==> src/rtl/service_pkg.sv <==
// ---------------------------------------------------------------------------
// service_pkg
// Definitions shared by the time-set, countdown and display stages.
//   - state_e         : countdown controller states
//   - digit layout    : 16-bit MMSS word, one BCD digit per nibble,
//                       {MM tens, MM units, SS tens, SS units}
//   - digit maxima    : largest legal value of each digit position
//   - mmss_sanitise() : saturates an arbitrary 16-bit word to a legal MM:SS
// ---------------------------------------------------------------------------
package service_pkg;

  typedef enum logic [2:0] {
    IDLE,
    ARMED,
    RUN,
    PAUSE,
    DONE
  } state_e;

  localparam int DIG_W    = 4;
  localparam int SS_U_LSB = 0;
  localparam int SS_T_LSB = 4;
  localparam int MM_U_LSB = 8;
  localparam int MM_T_LSB = 12;

  localparam logic [3:0] DIG_MAX_UNITS   = 4'd9;
  localparam logic [3:0] DIG_MAX_MM_TENS = 4'd9;
  localparam logic [3:0] DIG_MAX_SS_TENS = 4'd5;

  function automatic logic [3:0] clamp_dig(input logic [3:0] d,
                                           input logic [3:0] mx);
    return (d > mx) ? mx : d;
  endfunction

  // A seconds field above 59 saturates to 59 as a whole, so an over-range
  // tens digit also pulls the units digit to 9 (0x0975 -> 0x0959).
  function automatic logic [15:0] mmss_sanitise(input logic [15:0] v);
    logic [15:0] r;
    r = v;
    r[MM_T_LSB +: DIG_W] = clamp_dig(v[MM_T_LSB +: DIG_W], DIG_MAX_MM_TENS);
    r[MM_U_LSB +: DIG_W] = clamp_dig(v[MM_U_LSB +: DIG_W], DIG_MAX_UNITS);
    r[SS_U_LSB +: DIG_W] = clamp_dig(v[SS_U_LSB +: DIG_W], DIG_MAX_UNITS);
    if (v[SS_T_LSB +: DIG_W] > DIG_MAX_SS_TENS) begin
      r[SS_T_LSB +: DIG_W] = DIG_MAX_SS_TENS;
      r[SS_U_LSB +: DIG_W] = DIG_MAX_UNITS;
    end
    return r;
  endfunction

endpackage

==> src/rtl/bcd_mmss_dec.sv <==
// ---------------------------------------------------------------------------
// bcd_mmss_dec
// Combinational one-second decrement of a BCD MM:SS word.
//   mmss_i          [15:0] current time {MM tens, MM units, SS tens, SS units}
//   mmss_o          [15:0] time minus one second (0000 stays 0000)
//   is_zero_next_o         mmss_o is 00:00
// Borrow chain: SS units 0->9, SS tens 0->5, MM units 0->9, MM tens -1.
// ---------------------------------------------------------------------------
module bcd_mmss_dec
  import service_pkg::*;
(
  input  logic [15:0] mmss_i,
  output logic [15:0] mmss_o,
  output logic        is_zero_next_o
);

  logic [3:0] d0, d1, d2, d3;
  logic [3:0] n0, n1, n2, n3;
  logic       b0, b1, b2;

  always_comb begin
    d0 = mmss_i[SS_U_LSB +: DIG_W];
    d1 = mmss_i[SS_T_LSB +: DIG_W];
    d2 = mmss_i[MM_U_LSB +: DIG_W];
    d3 = mmss_i[MM_T_LSB +: DIG_W];
    n0 = d0;
    n1 = d1;
    n2 = d2;
    n3 = d3;
    b0 = 1'b0;
    b1 = 1'b0;
    b2 = 1'b0;

    // 00:00 has nothing to borrow from; leave it untouched.
    if (mmss_i != 16'h0000) begin
      if (d0 == 4'd0) begin
        n0 = DIG_MAX_UNITS;
        b0 = 1'b1;
      end else begin
        n0 = d0 - 4'd1;
      end

      if (b0) begin
        if (d1 == 4'd0) begin
          n1 = DIG_MAX_SS_TENS;
          b1 = 1'b1;
        end else begin
          n1 = d1 - 4'd1;
        end
      end

      if (b1) begin
        if (d2 == 4'd0) begin
          n2 = DIG_MAX_UNITS;
          b2 = 1'b1;
        end else begin
          n2 = d2 - 4'd1;
        end
      end

      // A nonzero word that borrows this far always has MM tens > 0.
      if (b2) begin
        n3 = d3 - 4'd1;
      end
    end

    mmss_o         = {n3, n2, n1, n0};
    is_zero_next_o = (mmss_o == 16'h0000);
  end

endmodule

==> src/rtl/service_2_countdown.sv <==
// ---------------------------------------------------------------------------
// service_2_countdown
// MM:SS countdown timer fed by the time-set stage.
//   clk      system clock
//   reset    asynchronous, active-high reset
//   finish1  set-complete level; its rising edge loads num_in
//   num_in   [15:0] BCD {MM tens, MM units, SS tens, SS units}
//   push_c   one-cycle debounced pulse, toggles start/pause
//   remain   [15:0] current BCD time, same layout as num_in
//   running  high while counting
//   done     high once 00:00 is reached, until push_c or a new load
//   alarm    toggles every second while done, 0 otherwise
// TICK_DIV clk cycles make one second.
// ---------------------------------------------------------------------------
module service_2_countdown
  import service_pkg::*;
#(
  parameter int unsigned TICK_DIV = 100_000_000
) (
  input  logic        clk,
  input  logic        reset,
  input  logic        finish1,
  input  logic [15:0] num_in,
  input  logic        push_c,
  output logic [15:0] remain,
  output logic        running,
  output logic        done,
  output logic        alarm
);

  localparam int            PW        = (TICK_DIV > 1) ? $clog2(TICK_DIV) : 1;
  localparam logic [PW-1:0] PRESC_MAX = PW'(TICK_DIV - 1);

  state_e        state_q, state_d;
  logic [15:0]   remain_q, remain_d;
  logic [PW-1:0] presc_q, presc_d;
  logic          alarm_q, alarm_d;
  logic          running_q, done_q;
  logic          fin_d_q;

  logic          load;
  logic          tick;
  logic [15:0]   load_val;
  logic [15:0]   dec_val;
  logic          dec_zero;

  assign load     = finish1 & ~fin_d_q;
  assign load_val = mmss_sanitise(num_in);
  // The prescaler only advances in RUN and DONE, so tick cannot fire elsewhere.
  assign tick     = ((state_q == RUN) || (state_q == DONE)) && (presc_q == PRESC_MAX);

  bcd_mmss_dec u_dec (
    .mmss_i         (remain_q),
    .mmss_o         (dec_val),
    .is_zero_next_o (dec_zero)
  );

  always_ff @(posedge clk or posedge reset) begin
    if (reset) begin
      state_q   <= IDLE;
      remain_q  <= 16'h0000;
      presc_q   <= '0;
      alarm_q   <= 1'b0;
      running_q <= 1'b0;
      done_q    <= 1'b0;
      fin_d_q   <= 1'b0;
    end else begin
      state_q   <= state_d;
      remain_q  <= remain_d;
      presc_q   <= presc_d;
      alarm_q   <= alarm_d;
      running_q <= (state_d == RUN);
      done_q    <= (state_d == DONE);
      fin_d_q   <= finish1;
    end
  end

  always_comb begin
    state_d  = state_q;
    remain_d = remain_q;
    alarm_d  = alarm_q;

    // A pause request freezes the prescaler in the same cycle, so resuming
    // picks up exactly where the count left off. A tick always wraps it.
    if (tick) begin
      presc_d = '0;
    end else if (((state_q == RUN) && !push_c) || (state_q == DONE)) begin
      presc_d = presc_q + 1'b1;
    end else begin
      presc_d = presc_q;
    end

    // A load edge outranks push_c everywhere it is honoured.
    if (load && (state_q != RUN)) begin
      state_d  = ARMED;
      remain_d = load_val;
      presc_d  = '0;
      alarm_d  = 1'b0;
    end else begin
      unique case (state_q)
        IDLE: ;
        ARMED: begin
          if (push_c) begin
            presc_d = '0;
            state_d = (remain_q != 16'h0000) ? RUN : DONE;
          end
        end
        RUN: begin
          if (tick) begin
            remain_d = dec_val;
          end
          // Reaching 00:00 wins over a simultaneous pause so PAUSE never
          // holds a zero time.
          if (tick && dec_zero) begin
            state_d = DONE;
          end else if (push_c) begin
            state_d = PAUSE;
          end
        end
        PAUSE: begin
          if (push_c) begin
            state_d = RUN;
          end
        end
        DONE: begin
          if (push_c) begin
            state_d  = IDLE;
            remain_d = 16'h0000;
            alarm_d  = 1'b0;
          end else if (tick) begin
            alarm_d = ~alarm_q;
          end
        end
        default: state_d = IDLE;
      endcase
    end
  end

  assign remain  = remain_q;
  assign running = running_q;
  assign done    = done_q;
  assign alarm   = alarm_q;

endmodule

==> config.mk <==
export PLATFORM = asap7
export DESIGN_NAME = service_2_countdown
export DESIGN_NICKNAME = d
export VERILOG_FILES = /design/src/rtl/service_pkg.sv /design/src/rtl/bcd_mmss_dec.sv /design/src/rtl/service_2_countdown.sv
export SDC_FILE = /design/constraint.sdc
export NUM_CORES = 1
export LEC_CHECK = 0
export BUFFER_PORTS_ARGS = -buffer_cell BUFx2_ASAP7_75t_R
export CORE_MARGIN = 1.5
export CORE_UTILIZATION = 40
export CORNER = BC
export DETAILED_ROUTE_END_ITERATION = 10
export PLACE_DENSITY = 0.63
export SYNTH_ARGS = -nofsm -noshare
export SYNTH_HDL_FRONTEND = slang
export SYNTH_HIERARCHICAL = 1
export SYNTH_MINIMUM_KEEP_SIZE = 0
export SYNTH_SLANG_ARGS = --single-unit
==> constraint.sdc <==
# times in ps, capacitances in fF
create_clock -name clk -period 600 [get_ports clk]
set_input_delay 90 -clock clk [delete_from_list [all_inputs] [get_ports clk]]
set_output_delay 90 -clock clk [all_outputs]
set_load 10 [all_outputs]
Word-level counts from Yosys, hierarchy flattened:

Index checks and enable logic that the tools add are counted.

* $add $sub $neg: 5
* magnitude comparators: 4
* eq/ne operators: 10
* muxes and demuxes: 43
* bitwise gates (word level): 3
* reductions and logical operators: 18

Operators with widths (count)
* 27-bit 2-to-1 mux: 5
* 4-bit 2-to-1 mux: 13
* 16-bit 2-to-1 mux: 3
* 16-bit case mux with 2 select lines: 1
* 27-bit by 1-bit adder with 27-bit output (second input constant): 1
* 27-bit == test (second input constant): 1
* 3-bit 2-to-1 mux: 7
* 16-bit zero test: 1
* 16-bit nonzero test: 1
* 4-bit by 1-bit subtractor with 4-bit output (second input constant): 4
* 3-bit case mux with 5 select lines: 1
* 4-bit greater-than comparator (second input constant): 3
* 4-bit zero test: 3
* 1-bit 2-to-1 mux: 12
* 3-bit by 2-bit == test with 1-bit output (second input constant): 3
* 3-bit by 2-bit != test with 1-bit output (second input constant): 3
* 8-bit 2-to-1 mux: 1
* 3-bit == test (second input constant): 2
* 3-bit nonzero test: 2
* 4-bit by 3-bit greater-than comparator with 1-bit output (second input constant): 1
* 1-bit logical AND: 4
* 3-bit by 1-bit == test with 1-bit output (second input constant): 1
* 3-bit zero test: 1
* 3-bit AND reduction: 1
* 6 further kinds: 8

* register bits: 50
* input bits: 20
* word-level logic and storage cells: 90

Depth between registers and ports, before layout:

Gate-level depths: netlist (run 1).

* word-level depth: 15
* gate-level depth with buffers: 12
* mapped depth without buffers: 11

Cells and area by module:

The synthesis (run 1) kept the hierarchy.

By module, submodules not included
* service_2_countdown: times used 1, cells each 297, area each 43.186 um2, seq. area each 18.575 um2
* bcd_mmss_dec: times used 1, cells each 76, area each 7.436 um2, seq. area each 0.000 um2

Least setup slack after synthesis (run 1):

OpenSTA, ideal clock, no wires.

* path type: register to register
* start point: register remain_q[0] (netlist: remain[0])
* end point: register running_q (netlist: running)
* setup time: 14.8 ps
* data arrival time: 317.7 ps
* slack: 267.5 ps
* stages on the path, launching flop included: 13
* buffers on the path: 1
* path through: DFFASRHQNx1 -> INVx1 -> OR5x1 -> BUFx6f -> OR3x2 -> NAND2x1 -> AND5x1 -> AND4x2 -> INVx1 -> OR4x1 -> OA21x2 -> OA21x2 -> NOR2x1

* word-level cells in the longest chain between the ends: 15
* elaborated cells on any way between the ends: 25
* classes of those cells: 1 x add/sub; 1 x eq/ne; 19 x mux; 4 x reduce/logical

RTL lines
* start: declaration: RTL line service_2_countdown.sv:35 `logic [15:0] remain_q, remain_d;`
* start signal: assignment: RTL line service_2_countdown.sv:69 `remain_q <= remain_d;`
* 4-bit zero test: RTL line bcd_mmss_dec.sv:36 `if (d0 == 4'd0) begin`
* 1-bit 2-to-1 mux: RTL line bcd_mmss_dec.sv:36
* 1-bit 2-to-1 mux: RTL line bcd_mmss_dec.sv:35 `if (mmss_i != 16'h0000) begin`
* 1-bit 2-to-1 mux: RTL line bcd_mmss_dec.sv:43 `if (b0) begin`
* 1-bit 2-to-1 mux: RTL line bcd_mmss_dec.sv:35
* 1-bit 2-to-1 mux: RTL line bcd_mmss_dec.sv:52 `if (b1) begin`
* 1-bit 2-to-1 mux: RTL line bcd_mmss_dec.sv:35
* 4-bit 2-to-1 mux: RTL line bcd_mmss_dec.sv:62 `if (b2) begin`
* 4-bit 2-to-1 mux: RTL line bcd_mmss_dec.sv:35
* 16-bit zero test (*): RTL line bcd_mmss_dec.sv:68 `is_zero_next_o = (mmss_o == 16'h0000);`
* via dec_zero: RTL line service_2_countdown.sv:45 `logic dec_zero;`
* 1-bit logical AND (*): RTL line service_2_countdown.sv:114 `if (tick && dec_zero) begin`
* 3-bit 2-to-1 mux (*): RTL line service_2_countdown.sv:114
* 3-bit case mux with 5 select lines (*): RTL line service_2_countdown.sv:100 `unique case (state_q)`
* 3-bit 2-to-1 mux (*): RTL line service_2_countdown.sv:94 `if (load && (state_q != RUN)) begin`
* 3-bit by 2-bit == test with 1-bit output (*): RTL line service_2_countdown.sv:72 `running_q <= (state_d == RUN);`
* end signal: assignment: RTL line service_2_countdown.sv:72
* end: declaration: RTL line service_2_countdown.sv:38 `logic running_q, done_q;`

Mark *: on every way through the listed nets, which the timed path passes. The rest lies on a longest branch. The select of a mux whose other input is x is not followed.
A chain may end at the register's enable or synchronous reset.

Final worst setup path (run 1):

* start point: register remain_q[0] (netlist: remain[0])
* end point: register state_q[0]

* word-level cells in the longest chain between the ends: 14
* elaborated cells on any way between the ends: 22
* classes of those cells: 1 x add/sub; 17 x mux; 4 x reduce/logical

RTL lines
* 4-bit zero test: RTL line bcd_mmss_dec.sv:36
* 1-bit 2-to-1 mux: RTL line bcd_mmss_dec.sv:36
* 1-bit 2-to-1 mux: RTL line bcd_mmss_dec.sv:35
* 1-bit 2-to-1 mux: RTL line bcd_mmss_dec.sv:43
* 1-bit 2-to-1 mux: RTL line bcd_mmss_dec.sv:35
* 1-bit 2-to-1 mux: RTL line bcd_mmss_dec.sv:52
* 1-bit 2-to-1 mux: RTL line bcd_mmss_dec.sv:35
* 4-bit 2-to-1 mux: RTL line bcd_mmss_dec.sv:62
* 4-bit 2-to-1 mux: RTL line bcd_mmss_dec.sv:35
* 16-bit zero test (*): RTL line bcd_mmss_dec.sv:68
* via dec_zero: RTL line service_2_countdown.sv:45
* 1-bit logical AND (*): RTL line service_2_countdown.sv:114
* 3-bit 2-to-1 mux (*): RTL line service_2_countdown.sv:114
* 3-bit case mux with 5 select lines (*): RTL line service_2_countdown.sv:100
* 3-bit 2-to-1 mux (*): RTL line service_2_countdown.sv:94
* via state_d[0]: RTL line service_2_countdown.sv:34 `state_e state_q, state_d;`
* end signal: assignment: RTL line service_2_countdown.sv:68 `state_q <= state_d;`
* end: declaration: RTL line service_2_countdown.sv:34

Marks and branches as above.

==> results_dict.tcl, run 1 <==
set metrics [dict create \
    peakVddDrop_uv 3202 \
    nNetsFinal 471 \
    worstMarginPinSlew_ps 200.9 \
    grt_max_degree 50 \
    numCtsBuffers 5 \
    r2r_cells 11 \
    power_density_nw_per_um2 8660 \
    max_cap_violations 0 \
    start_kind "flip-flop" \
    wl_m2_um 417 \
    postPlaceCellArea_um2 56.22 \
    num_rows 41 \
    drive_gt1_share_pct 34.29 \
    power_switching_uw 250.8 \
    yosysWarnings 33 \
    fp.coreArea_um2 124.3 \
    fmax_ghz 2.920 \
    p_clk_share_pct 13.5 \
    cp.depth 11 \
    grt_setup_unrepaired "no" \
    clk_latency_ps 45 \
    synth.avg_cell_area_um2 0.1357 \
    synthDistinctLibCells 43 \
    drc 0 \
    hold_violations 0 \
    route.m4.wl_um 63 \
    ys_async_sr_fraction_pct 100.0 \
    ys.flop_type "DFFASRHQNx1" \
    cp.required_ps 641 \
    overflow 0 \
    hpwl_um 781.4 \
    crit_path_end_kind "flip-flop" \
    post-cts-setup-buffers 0 \
    min_to "remain[7]" \
    clockBufferDepth 2 \
    status "finished, final reports clean" \
    dieArea_um2 203.0 \
    cp_slowest_stage_delay_ps 63 \
    worstReg2RegEnd "state_q[0]" \
    first_pass_iters 4 \
    vias 3764 \
    relSlewSlack_pct 37.21 \
    wirelength_mm 1.037 \
    ys_seq_elements 49 \
    h-tree-depth 2 \
    clkTransAtPathRegs_ps 22 \
    stdcell_area_um2 56.98 \
    hp-class "flip-flop to flip-flop" \
    viasPerCell 7.049 \
    area_growth_pct 12.56 \
    pwr-share-seq_pct 29.0 \
    holdPathStages 1 \
    cts_resized 0 \
    reg2reg_from "remain[0]" \
    wl_per_cell_um 1.942 \
    worst_clock_skew_ps 3.509 \
    p_comb_share_pct 57.4 \
    placement.io_buffers 38 \
    crit_buf_inv 2 \
    critPathTopFamily "simple AND/OR/NAND/NOR gates" \
    arrival_ps 383 \
    cts-root-buf "BUFx4" \
    p_leak_nw 27.59 \
    gp_congestion 0.5456 \
    synth_area_um2 50.62 \
    ctsHoldBuffers 0 \
    wl_m3_um 517 \
    dieHeight_um 14.25 \
    worstHoldStart "remain[7]" \
    worst-path-max-fanout 10 \
    crit_chain "INVx1, OR5x1, OR3x2, NAND2x1, AND5x1, AND4x2, INVx1, OR4x1, OA21x2, OA21x2, OR2x2" \
    start_util_pct 40.71 \
    fin_tns_setup_ps 0 \
    postRouteAntennaNets 0 \
    grt_pass1_wl_mm 1.666 \
    track_usage_pct 6.391 \
    final-max-slew-violation-count 0 \
    min_period_ps 342.4 \
    cpMaxStageDelayCell "OR5x1" \
    first_global_vias 3408 \
    min_period_over_period_pct 57.07 \
    n_antenna_cell 0 \
    reg2reg_slack_ps 258 \
    drt_iter0_drc 67 \
    pin_count 39 \
    cts_tree "built" \
    synthCells 373 \
    setup_viol 0 \
    die-width_um 14.25 \
    synth_seq_area_share_pct 36.69 \
    critPathKind "flip-flop to flip-flop" \
    cts_num_sinks 49 \
    switching_share_pct 50.82 \
    p_int_uw 242.7 \
]
-- power by group through the flow --
stage / Combinational, mW / Sequential (mW) / Clock, mW
after global routing: 0.295 / 0.145 / 0.0711
final: 0.283 / 0.143 / 0.0668
after floorplan: 0.255 / 0.139 / 0
after global placement: 0.283 / 0.146 / 0
after CTS: 0.284 / 0.143 / 0.0684
after detailed placement: 0.284 / 0.147 / 0
-- worst reg2reg max path: cells and delay by family, from the launching register on --
family / cells / stage delay [ps]
compound gates: 2 / 38
buf+inv: 2 / 30
flops: 1 / 45
simple gates: 7 / 226
-- stage by stage --
step	power (mW)	std cells	setup WS [ps]	hold slack [ps]	util, %
6_report	0.4934	534	257.6	42.41	45.83
5_1_grt	0.5111	534	246.6	41.32	45.83
4_1_cts	0.4959	534	260.1	42.40	45.83
3_5_place_dp	0.4301	526	264.4	42.31	45.22
3_3_place_gp	0.4289	526	267.3	42.77	45.22
2_1_floorplan	0.3939	421	267.5	38.55	-
-- worst max path at each step --
stage / startpoint / to / slack, ps
6_report: remain[0] / state_q[0] / 258
5_1_grt: presc_q[1] / presc_q[15] / 247
4_1_cts: remain[0] / state_q[0] / 260
3_5_place_dp: remain[0] / running / 264
3_3_place_gp: presc_q[1] / presc_q[15] / 267
2_1_floorplan: remain[0] / running / 268
-- cell families (layout without fill, tap and decap cells) --
family | after synthesis | after routing | synth area share [%]
compound gates | 90 | 90 | 21.14
xor+xnor | 18 | 18 | 5.703
buf+inv | 62 | 93 | 7.488
flops | 49 | 49 | 36.69
other cells | 1 | 49 | 0.08641
simple gates | 153 | 153 | 28.89
-- synth_stat cells (2+ instances only) --
cell type     n  area, um^2
AND2x2       24       2.100
AND5x1        3      0.3499
AOI211x1      2      0.3499
BUFx2         7      0.5103
AND3x1       22       1.925
NOR3x1        5      0.8019
BUFx6f        4      0.5832
NOR2x1       17       1.487
AND4x1        5      0.5103
AOI21x1       5      0.5832
OR5x1         5      0.5832
AO221x2       6      0.9623
OA21x2       30       3.062
DFFASRHQNx1  49       18.57
OA211x2       3      0.3499
XNOR2x2       8       1.283
AO32x1        6      0.6998
XOR2x2       10       1.604
OR4x2         2      0.2333
OR2x2         7      0.6124
BUFx3         2      0.1750
AO222x2       3      0.5249
AO21x1       13       1.137
OR4x1        20       2.041
OR3x1        20       1.750
NAND2x1      13       1.137
OAI21x1      16       1.866
INVx1        44       1.925
OR3x2         7      0.7144
INVx2         2      0.1166
-- routing by layer --
layer	GRT usage [%]	vias up	part of all wire, %
M1	-	1431	-
M2	14.72	2118	40
M3	12.93	177	50
M4	1.489	38	6.1
M5	2.057	0	3.7
M6	0	0	0
M7	0	-	0
-- state kept, by name, indices dropped and copies added (netlist names) --
register  count
fin_d_q       1
remain       16
done          1
alarm         1
state_q       2
presc_q      27
running       1
-- area by class of cell --
type	instances	area, um^2
clock buffers	6	0.5832
clock inverters	2	0.1750
fillers	659	67.36
inverters	46	2.041
multi-input cells	261	28.21
flip-flops and latches	49	18.57
well taps	82	2.391
tie cells	49	2.143
repair buffers	39	2.858
-- cells in the final DEF, fill, tap and decap left out, drive strengths merged, types with 2 or more instances in the layout --
cell type / instances
AND2: 24
AND3: 22
AND4: 6
AND5: 3
AO21: 13
AO221: 6
AO222: 3
AO32: 6
AOI21: 5
AOI211: 2
BUF: 45
DFFASRHQN: 49
INV: 48
NAND2: 14
NOR2: 17
NOR3: 5
OA21: 30
OA211: 3
OAI21: 16
OR2: 8
OR3: 27
OR4: 22
OR5: 5
TIEHI: 49
XNOR2: 8
XOR2: 10
(Power assumes the default switching activity.)
==> inputs of run 2 (changes only) <==
- ABC_AREA: default -> 1
- PLACE_DENSITY: 0.63 -> 0.64
- clock period: 600 -> 303 ps (I/O delays scaled with it)
==> results_dict.tcl, run 2 <==
set metrics [dict create \
    synth.avg_cell_area_um2 0.1270 \
    dieHeight_um 15.31 \
    globalRoutem3Util_pct 13.39 \
    route.m4.wl_um 70 \
    worstHoldStart "finish1" \
    largest_reg_flops 27 \
    clk_latency_ps 45 \
    max_cap_violations 0 \
    gp_congestion 0.5475 \
    critPathKind "flip-flop to flip-flop" \
    hold_violations 0 \
    drt_iter0_drc 28 \
    worstMarginPinSlew_ps 114.8 \
    numCtsBuffers 5 \
    r2r_cells 15 \
    area_growth_pct 14.49 \
    fmax_ghz 3.411 \
    use_m4_pct 1.329 \
    synthCells 477 \
    yosysTopAreaCell "DFFASRHQNx1" \
    synth.area.top_cells "DFFASRHQNx1 (31%), NAND3x1 (8.2%), OAI21x1 (8.1%)" \
    reg2reg_from "remain[5]" \
    relSlewSlack_pct 64.12 \
    first_pass_iters 4 \
    pin_count 39 \
    cts_tree "built" \
    vias 4240 \
    hp-class "input pin to flip-flop" \
    start_kind "flip-flop" \
    ys_async_sr_fraction_pct 100.0 \
    setup_viol 0 \
    grt_setup_unrepaired "no" \
    die-width_um 15.31 \
    busiest_layer "M2" \
    worst_clock_skew_ps 3.438 \
    grt_use_m2_pct 14.71 \
    synth_top_area_share_pct 30.66 \
    synth_common_cells "INVx1 (84), NOR2x1 (51), DFFASRHQNx1 (49), NAND2x1 (44), OAI21x1 (42)" \
    finalPower_mw 1.397 \
    synth_seq_area_share_pct 30.66 \
    cts_num_sinks 49 \
    grt_max_degree 50 \
    num_rows 45 \
    ys_seq_elements 49 \
    placement.io_buffers 38 \
    reg2reg_slack_ps 10 \
    worstReg2RegEnd "state_q[0]" \
    layout_common_cells "INVx1 (74), NOR2x1 (52), DFFASRHQNx1 (49), TIEHIx1 (49), NAND2x1 (43)" \
    synth_area_um2 60.58 \
    power_density_nw_per_um2 20140 \
    min_to "fin_d_q" \
    cts-root-buf "BUFx4" \
    min_period_ps 293.2 \
    fp.coreArea_um2 148.9 \
    clockBufferDepth 2 \
    synth_compound_area_share_pct 19.30 \
    nNetsFinal 594 \
    grt_pass1_wl_mm 1.940 \
    worst-path-max-fanout 6 \
    synth_comb_area_leader "simple AND/OR/NAND/NOR gates" \
    drive_gt1_share_pct 23.83 \
    hold_slack_ps 9.492 \
    crit_path_end_kind "flip-flop" \
    regMostFlops "presc_q" \
    wl_per_cell_um 1.806 \
    synth-simple-area-share_pct 37.62 \
    synth-xor-area-share_pct 3.971 \
    hpwl_um 954.2 \
    wl_m3_um 603 \
    n_antenna_cell 0 \
    cts_resized 0 \
    p_leak_nw 34.35 \
    clkTransAtPathRegs_ps 23 \
    synthAdderAreaFrac_pct 0 \
    wl_m2_um 508 \
    holdPathStages 2 \
    cp.required_ps 336 \
    final_common_cell "INVx1" \
    ys.flop_type "DFFASRHQNx1" \
    postRouteAntennaNets 0 \
    wirelength_mm 1.201 \
    peakVddDrop_uv 4419 \
    status "finished, final reports clean" \
    drc 0 \
    viasPerCell 6.376 \
    synth_most_common_cell "INVx1" \
    h-tree-depth 2 \
    final-max-slew-violation-count 0 \
    yosysWarnings 33 \
    min_period_over_period_pct 96.75 \
    arrival_ps 327 \
    start_util_pct 40.68 \
    dieArea_um2 234.3 \
    overflow 0 \
    track_usage_pct 6.363 \
    first_global_vias 4021 \
    synthDistinctLibCells 32 \
]
[run 2: cell count changes in the layout (fill, tap and decap cells not counted), sizes merged, moves of 11 or more]
cell | previous run | this run
INV | 48 | 92
NOR2 | 17 | 59
NAND2 | 14 | 50
NAND3 | 0 | 32
OR3 | 27 | 0
OAI21 | 16 | 42
OA21 | 30 | 7
OR4 | 22 | 1
AOI21 | 5 | 23
AO22 | 1 | 13
BUF | 45 | 56
[run 2: how the worst max path moves through the flow]
| stage | startpoint | end | slack [ps] | depth (start not counted) |
|---|---|---|---|---|
| 4_1_cts | remain[4] | state_q[0] | 4 | 14 |
| 3_5_place_dp | remain[4] | state_q[0] | 6 | 14 |
| 2_1_floorplan | remain[0] | state_q[0] | -2 | 14 |
| 3_3_place_gp | remain[4] | state_q[0] | 12 | 14 |
| 6_report | remain[5] | state_q[0] | 10 | 15 |
| 5_1_grt | remain[4] | state_q[0] | 1 | 15 |
[run 2: kinds of logic after synthesis]
kind of cell / Yosys count
flops: 49
compound gates: 101
xor+xnor: 15
buf+inv: 99
other cells: 1
simple gates: 212
[run 2: cell type report]
cell class,count,area (um^2)
Clock buffer,5,0.5103
Clock inverter,3,0.2479
Fill cell,806,79.58
Inverter,89,4.214
Multi-Input combinational cell,329,37.03
Sequential cell,49,18.57
Tap cell,90,2.624
Tie cell,49,2.143
Timing Repair Buffer,51,4.010
[run 2: through the flow]
step / setup TNS, ps / utilization, % / cell area, um^2 / worst slack, ps / std cells
global placement: 0 / 45.66 / 68.00 / 12.44 / 650
floorplan: -2.451 / - / 62.97 / -2.451 / 525
detailed placement: 0 / 45.66 / 68.00 / 5.882 / 650
finish: 0 / 46.57 / 69.36 / 9.833 / 665
CTS: 0 / 46.22 / 68.83 / 4.106 / 659
global route: 0 / 46.57 / 69.36 / 0.9553 / 665
[run 2: what timing repair did]
| item | CTS | global route |
|---|---|---|
| hold buffers | 1 | 0 |
| setup endpoints to repair | 0 | 1 |
| endpoints found under the hold margin | 1 | 0 |
| setup buffers | 0 | 5 |
[run 2: power breakdown]
part / switching (mW) / internal [mW]
combinational: 0.643 / 0.332
clock: 0.0876 / 0.0464
sequential: 0.0561 / 0.232
[run 2: per-layer routing]
metal	vias up	share of wire [%]
M5	0	1.5
M4	17	5.8
M3	159	50
M7	-	0
M1	1683	-
M6	0	0
M2	2381	42
[run 2: critical path, cell delays in order, from the launching register on]
cell and delay, ps:
DFFASRHQNx1 54, INVx3 13, NOR2x1 21, NAND2x2 22, NOR2x2 18, NAND2x2 19, BUFx3 19, NAND2x1 8
AOI21x1 14, NOR2x2 12, NAND3x1 14, NOR2x2 12, AOI21x1 13, INVx1 12, AND2x2 18, OAI21x1 8
==> inputs of run 3 (changes only) <==
- BUFFER_PORTS_ARGS: -buffer_cell BUFx2_ASAP7_75t_R -> default
- DONT_BUFFER_PORTS: default -> 1
- PLACE_DENSITY: 0.64 -> 0.62
- SLEW_MARGIN: default -> 25
==> results_dict.tcl, run 3 (same netlist as run 2, synthesis figures left out) <==
set metrics [dict create \
    status "finished, final reports clean" \
    drive_gt1_share_pct 20.80 \
    clockBufferDepth 2 \
    hold_violations 0 \
    multi_input_area_um2 37.03 \
    power_switching_uw 772.6 \
    fmax_ghz 3.415 \
    track_usage_pct 6.448 \
    worst-path-max-fanout 8 \
    cp.required_ps 334 \
    viasPerCell 6.344 \
    postPlaceCellArea_um2 66.57 \
    power_density_nw_per_um2 20430 \
    register_area_um2 18.57 \
    dp_cells 628 \
    layout.cells.non_filler 643 \
    wl_per_cell_um 1.844 \
    hpwl_um 967.2 \
    max_cap_violations 0 \
    postRouteAntennaNets 0 \
    p_leak_nw 33.42 \
    p_clk_share_pct 9.5 \
    min_period_ps 292.8 \
    first_pass_iters 4 \
    critPathKind "flip-flop to flip-flop" \
    layout_common_cells "INVx1 (74), NOR2x1 (52), DFFASRHQNx1 (49), TIEHIx1 (49), NAND2x1 (43)" \
    min_period_over_period_pct 96.64 \
    first_global_vias 3983 \
    h-tree-depth 2 \
    r2r_cells 14 \
    start_kind "flip-flop" \
    placement.io_buffers 0 \
    setup_viol 0 \
    wirelength_mm 1.186 \
    num_rows 45 \
    final_common_cell "INVx1" \
    cts_num_sinks 49 \
    pwr-share-seq_pct 20.7 \
    nNetsFinal 572 \
    relSlewSlack_pct 52.31 \
    dieHeight_um 15.31 \
    final-max-slew-violation-count 0 \
    largest_reg_flops 27 \
    die-width_um 15.31 \
    grt_max_degree 28 \
    grt_pass1_wl_mm 1.941 \
    numCtsBuffers 5 \
    regMostFlops "presc_q" \
    worstMarginPinSlew_ps 152.6 \
    overflow 0 \
    vias 4079 \
    clkTransAtPathRegs_ps 21 \
    holdPathStages 2 \
    hp-class "input pin to flip-flop" \
    n_antenna_cell 0 \
    drc 0 \
    grt_use_m2_pct 13.98 \
    pin_count 39 \
    switching_share_pct 55.69 \
    worst_clock_skew_ps 3.398 \
    use_m4_pct 2.215 \
    num-fill-cells 807 \
    cts-root-buf "BUFx4" \
    crit_path_end_kind "flip-flop" \
    drt_iter0_drc 83 \
    fp.coreArea_um2 148.9 \
    clk_latency_ps 45 \
    area_growth_pct 12.08 \
    arrival_ps 324 \
    globalRoutem3Util_pct 13.66 \
    cts_tree "built" \
    busiest_layer "M2" \
    utilization_pct 45.59 \
    cts_resized 0 \
    p_comb_share_pct 69.8 \
    peakVddDrop_uv 4720 \
    start_util_pct 40.68 \
    dieArea_um2 234.3 \
    grt_setup_unrepaired "no" \
    finalPower_mw 1.387 \
    stdcell_area_um2 67.90 \
    p_int_uw 614.6 \
    gp_congestion 0.5675 \
]
## run 3: final timing paths
kind                            start     endpoint  slack (ps)
min in group asynchronous       reset   remain[12]          24
max in group asynchronous       reset  presc_q[22]         209
max reg2reg                 remain[5]   state_q[0]          10
min reg2reg                remain[12]   remain[12]          41
max                         remain[5]   state_q[0]          10
min                            push_c   state_q[0]           7
## run 3: final cells by class
class,instances,area share [%]
tie,49,3.157
multi-input combinational,329,54.54
clock inverter,1,0.1288
inverter,89,6.206
sequential,49,27.36
timing repair buffer,29,3.779
clock buffer,7,0.9663
tap,90,3.865
## run 3: critical path, stage by stage, from the launching register on
cell	delay, ps
DFFASRHQNx1	55
INVx3	10
NOR2x1	19
NAND2x2	22
NOR2x2	18
NAND2x2	25
INVx1	20
AOI21x1	16
NOR3x1	14
NAND2x1	14
NOR2x2	13
AOI21x1	13
INVx1	12
AND2x2	18
OAI21x1	8
## run 3: per-layer routing
metal	part of all wire (%)	wire, um
M7	0	0
M6	0	0
M5	2.0	24
M4	7.6	90
M3	51	606
M2	39	464
## run 3: per-stage QoR
stage / TNS [ps] / hold slack (ps) / setup WS [ps]
detailed placement: 0 / 35.59 / 6.333
global placement: 0 / 35.59 / 11.46
finish: 0 / 7.331 / 10.19
CTS: 0 / 5.605 / 2.420
global route: 0 / 5.301 / 0.03977
floorplan: -2.451 / 35.48 / -2.451
## run 3: power groups by stage
stage                     clock network (mW)  logic, mW  registers, mW
after floorplan                            0      0.842          0.288
after global routing                   0.140       1.01          0.291
after global placement                     0      0.956          0.293
after detailed placement                   0      0.961          0.294
after CTS                              0.134      0.964          0.288
final                                  0.132      0.969          0.287
## run 3: timing repair
item                                    CTS  global route
endpoints found under the setup margin    0             1
hold buffers                              2             0
endpoints found under the hold margin     1             0
setup buffers                             0             4
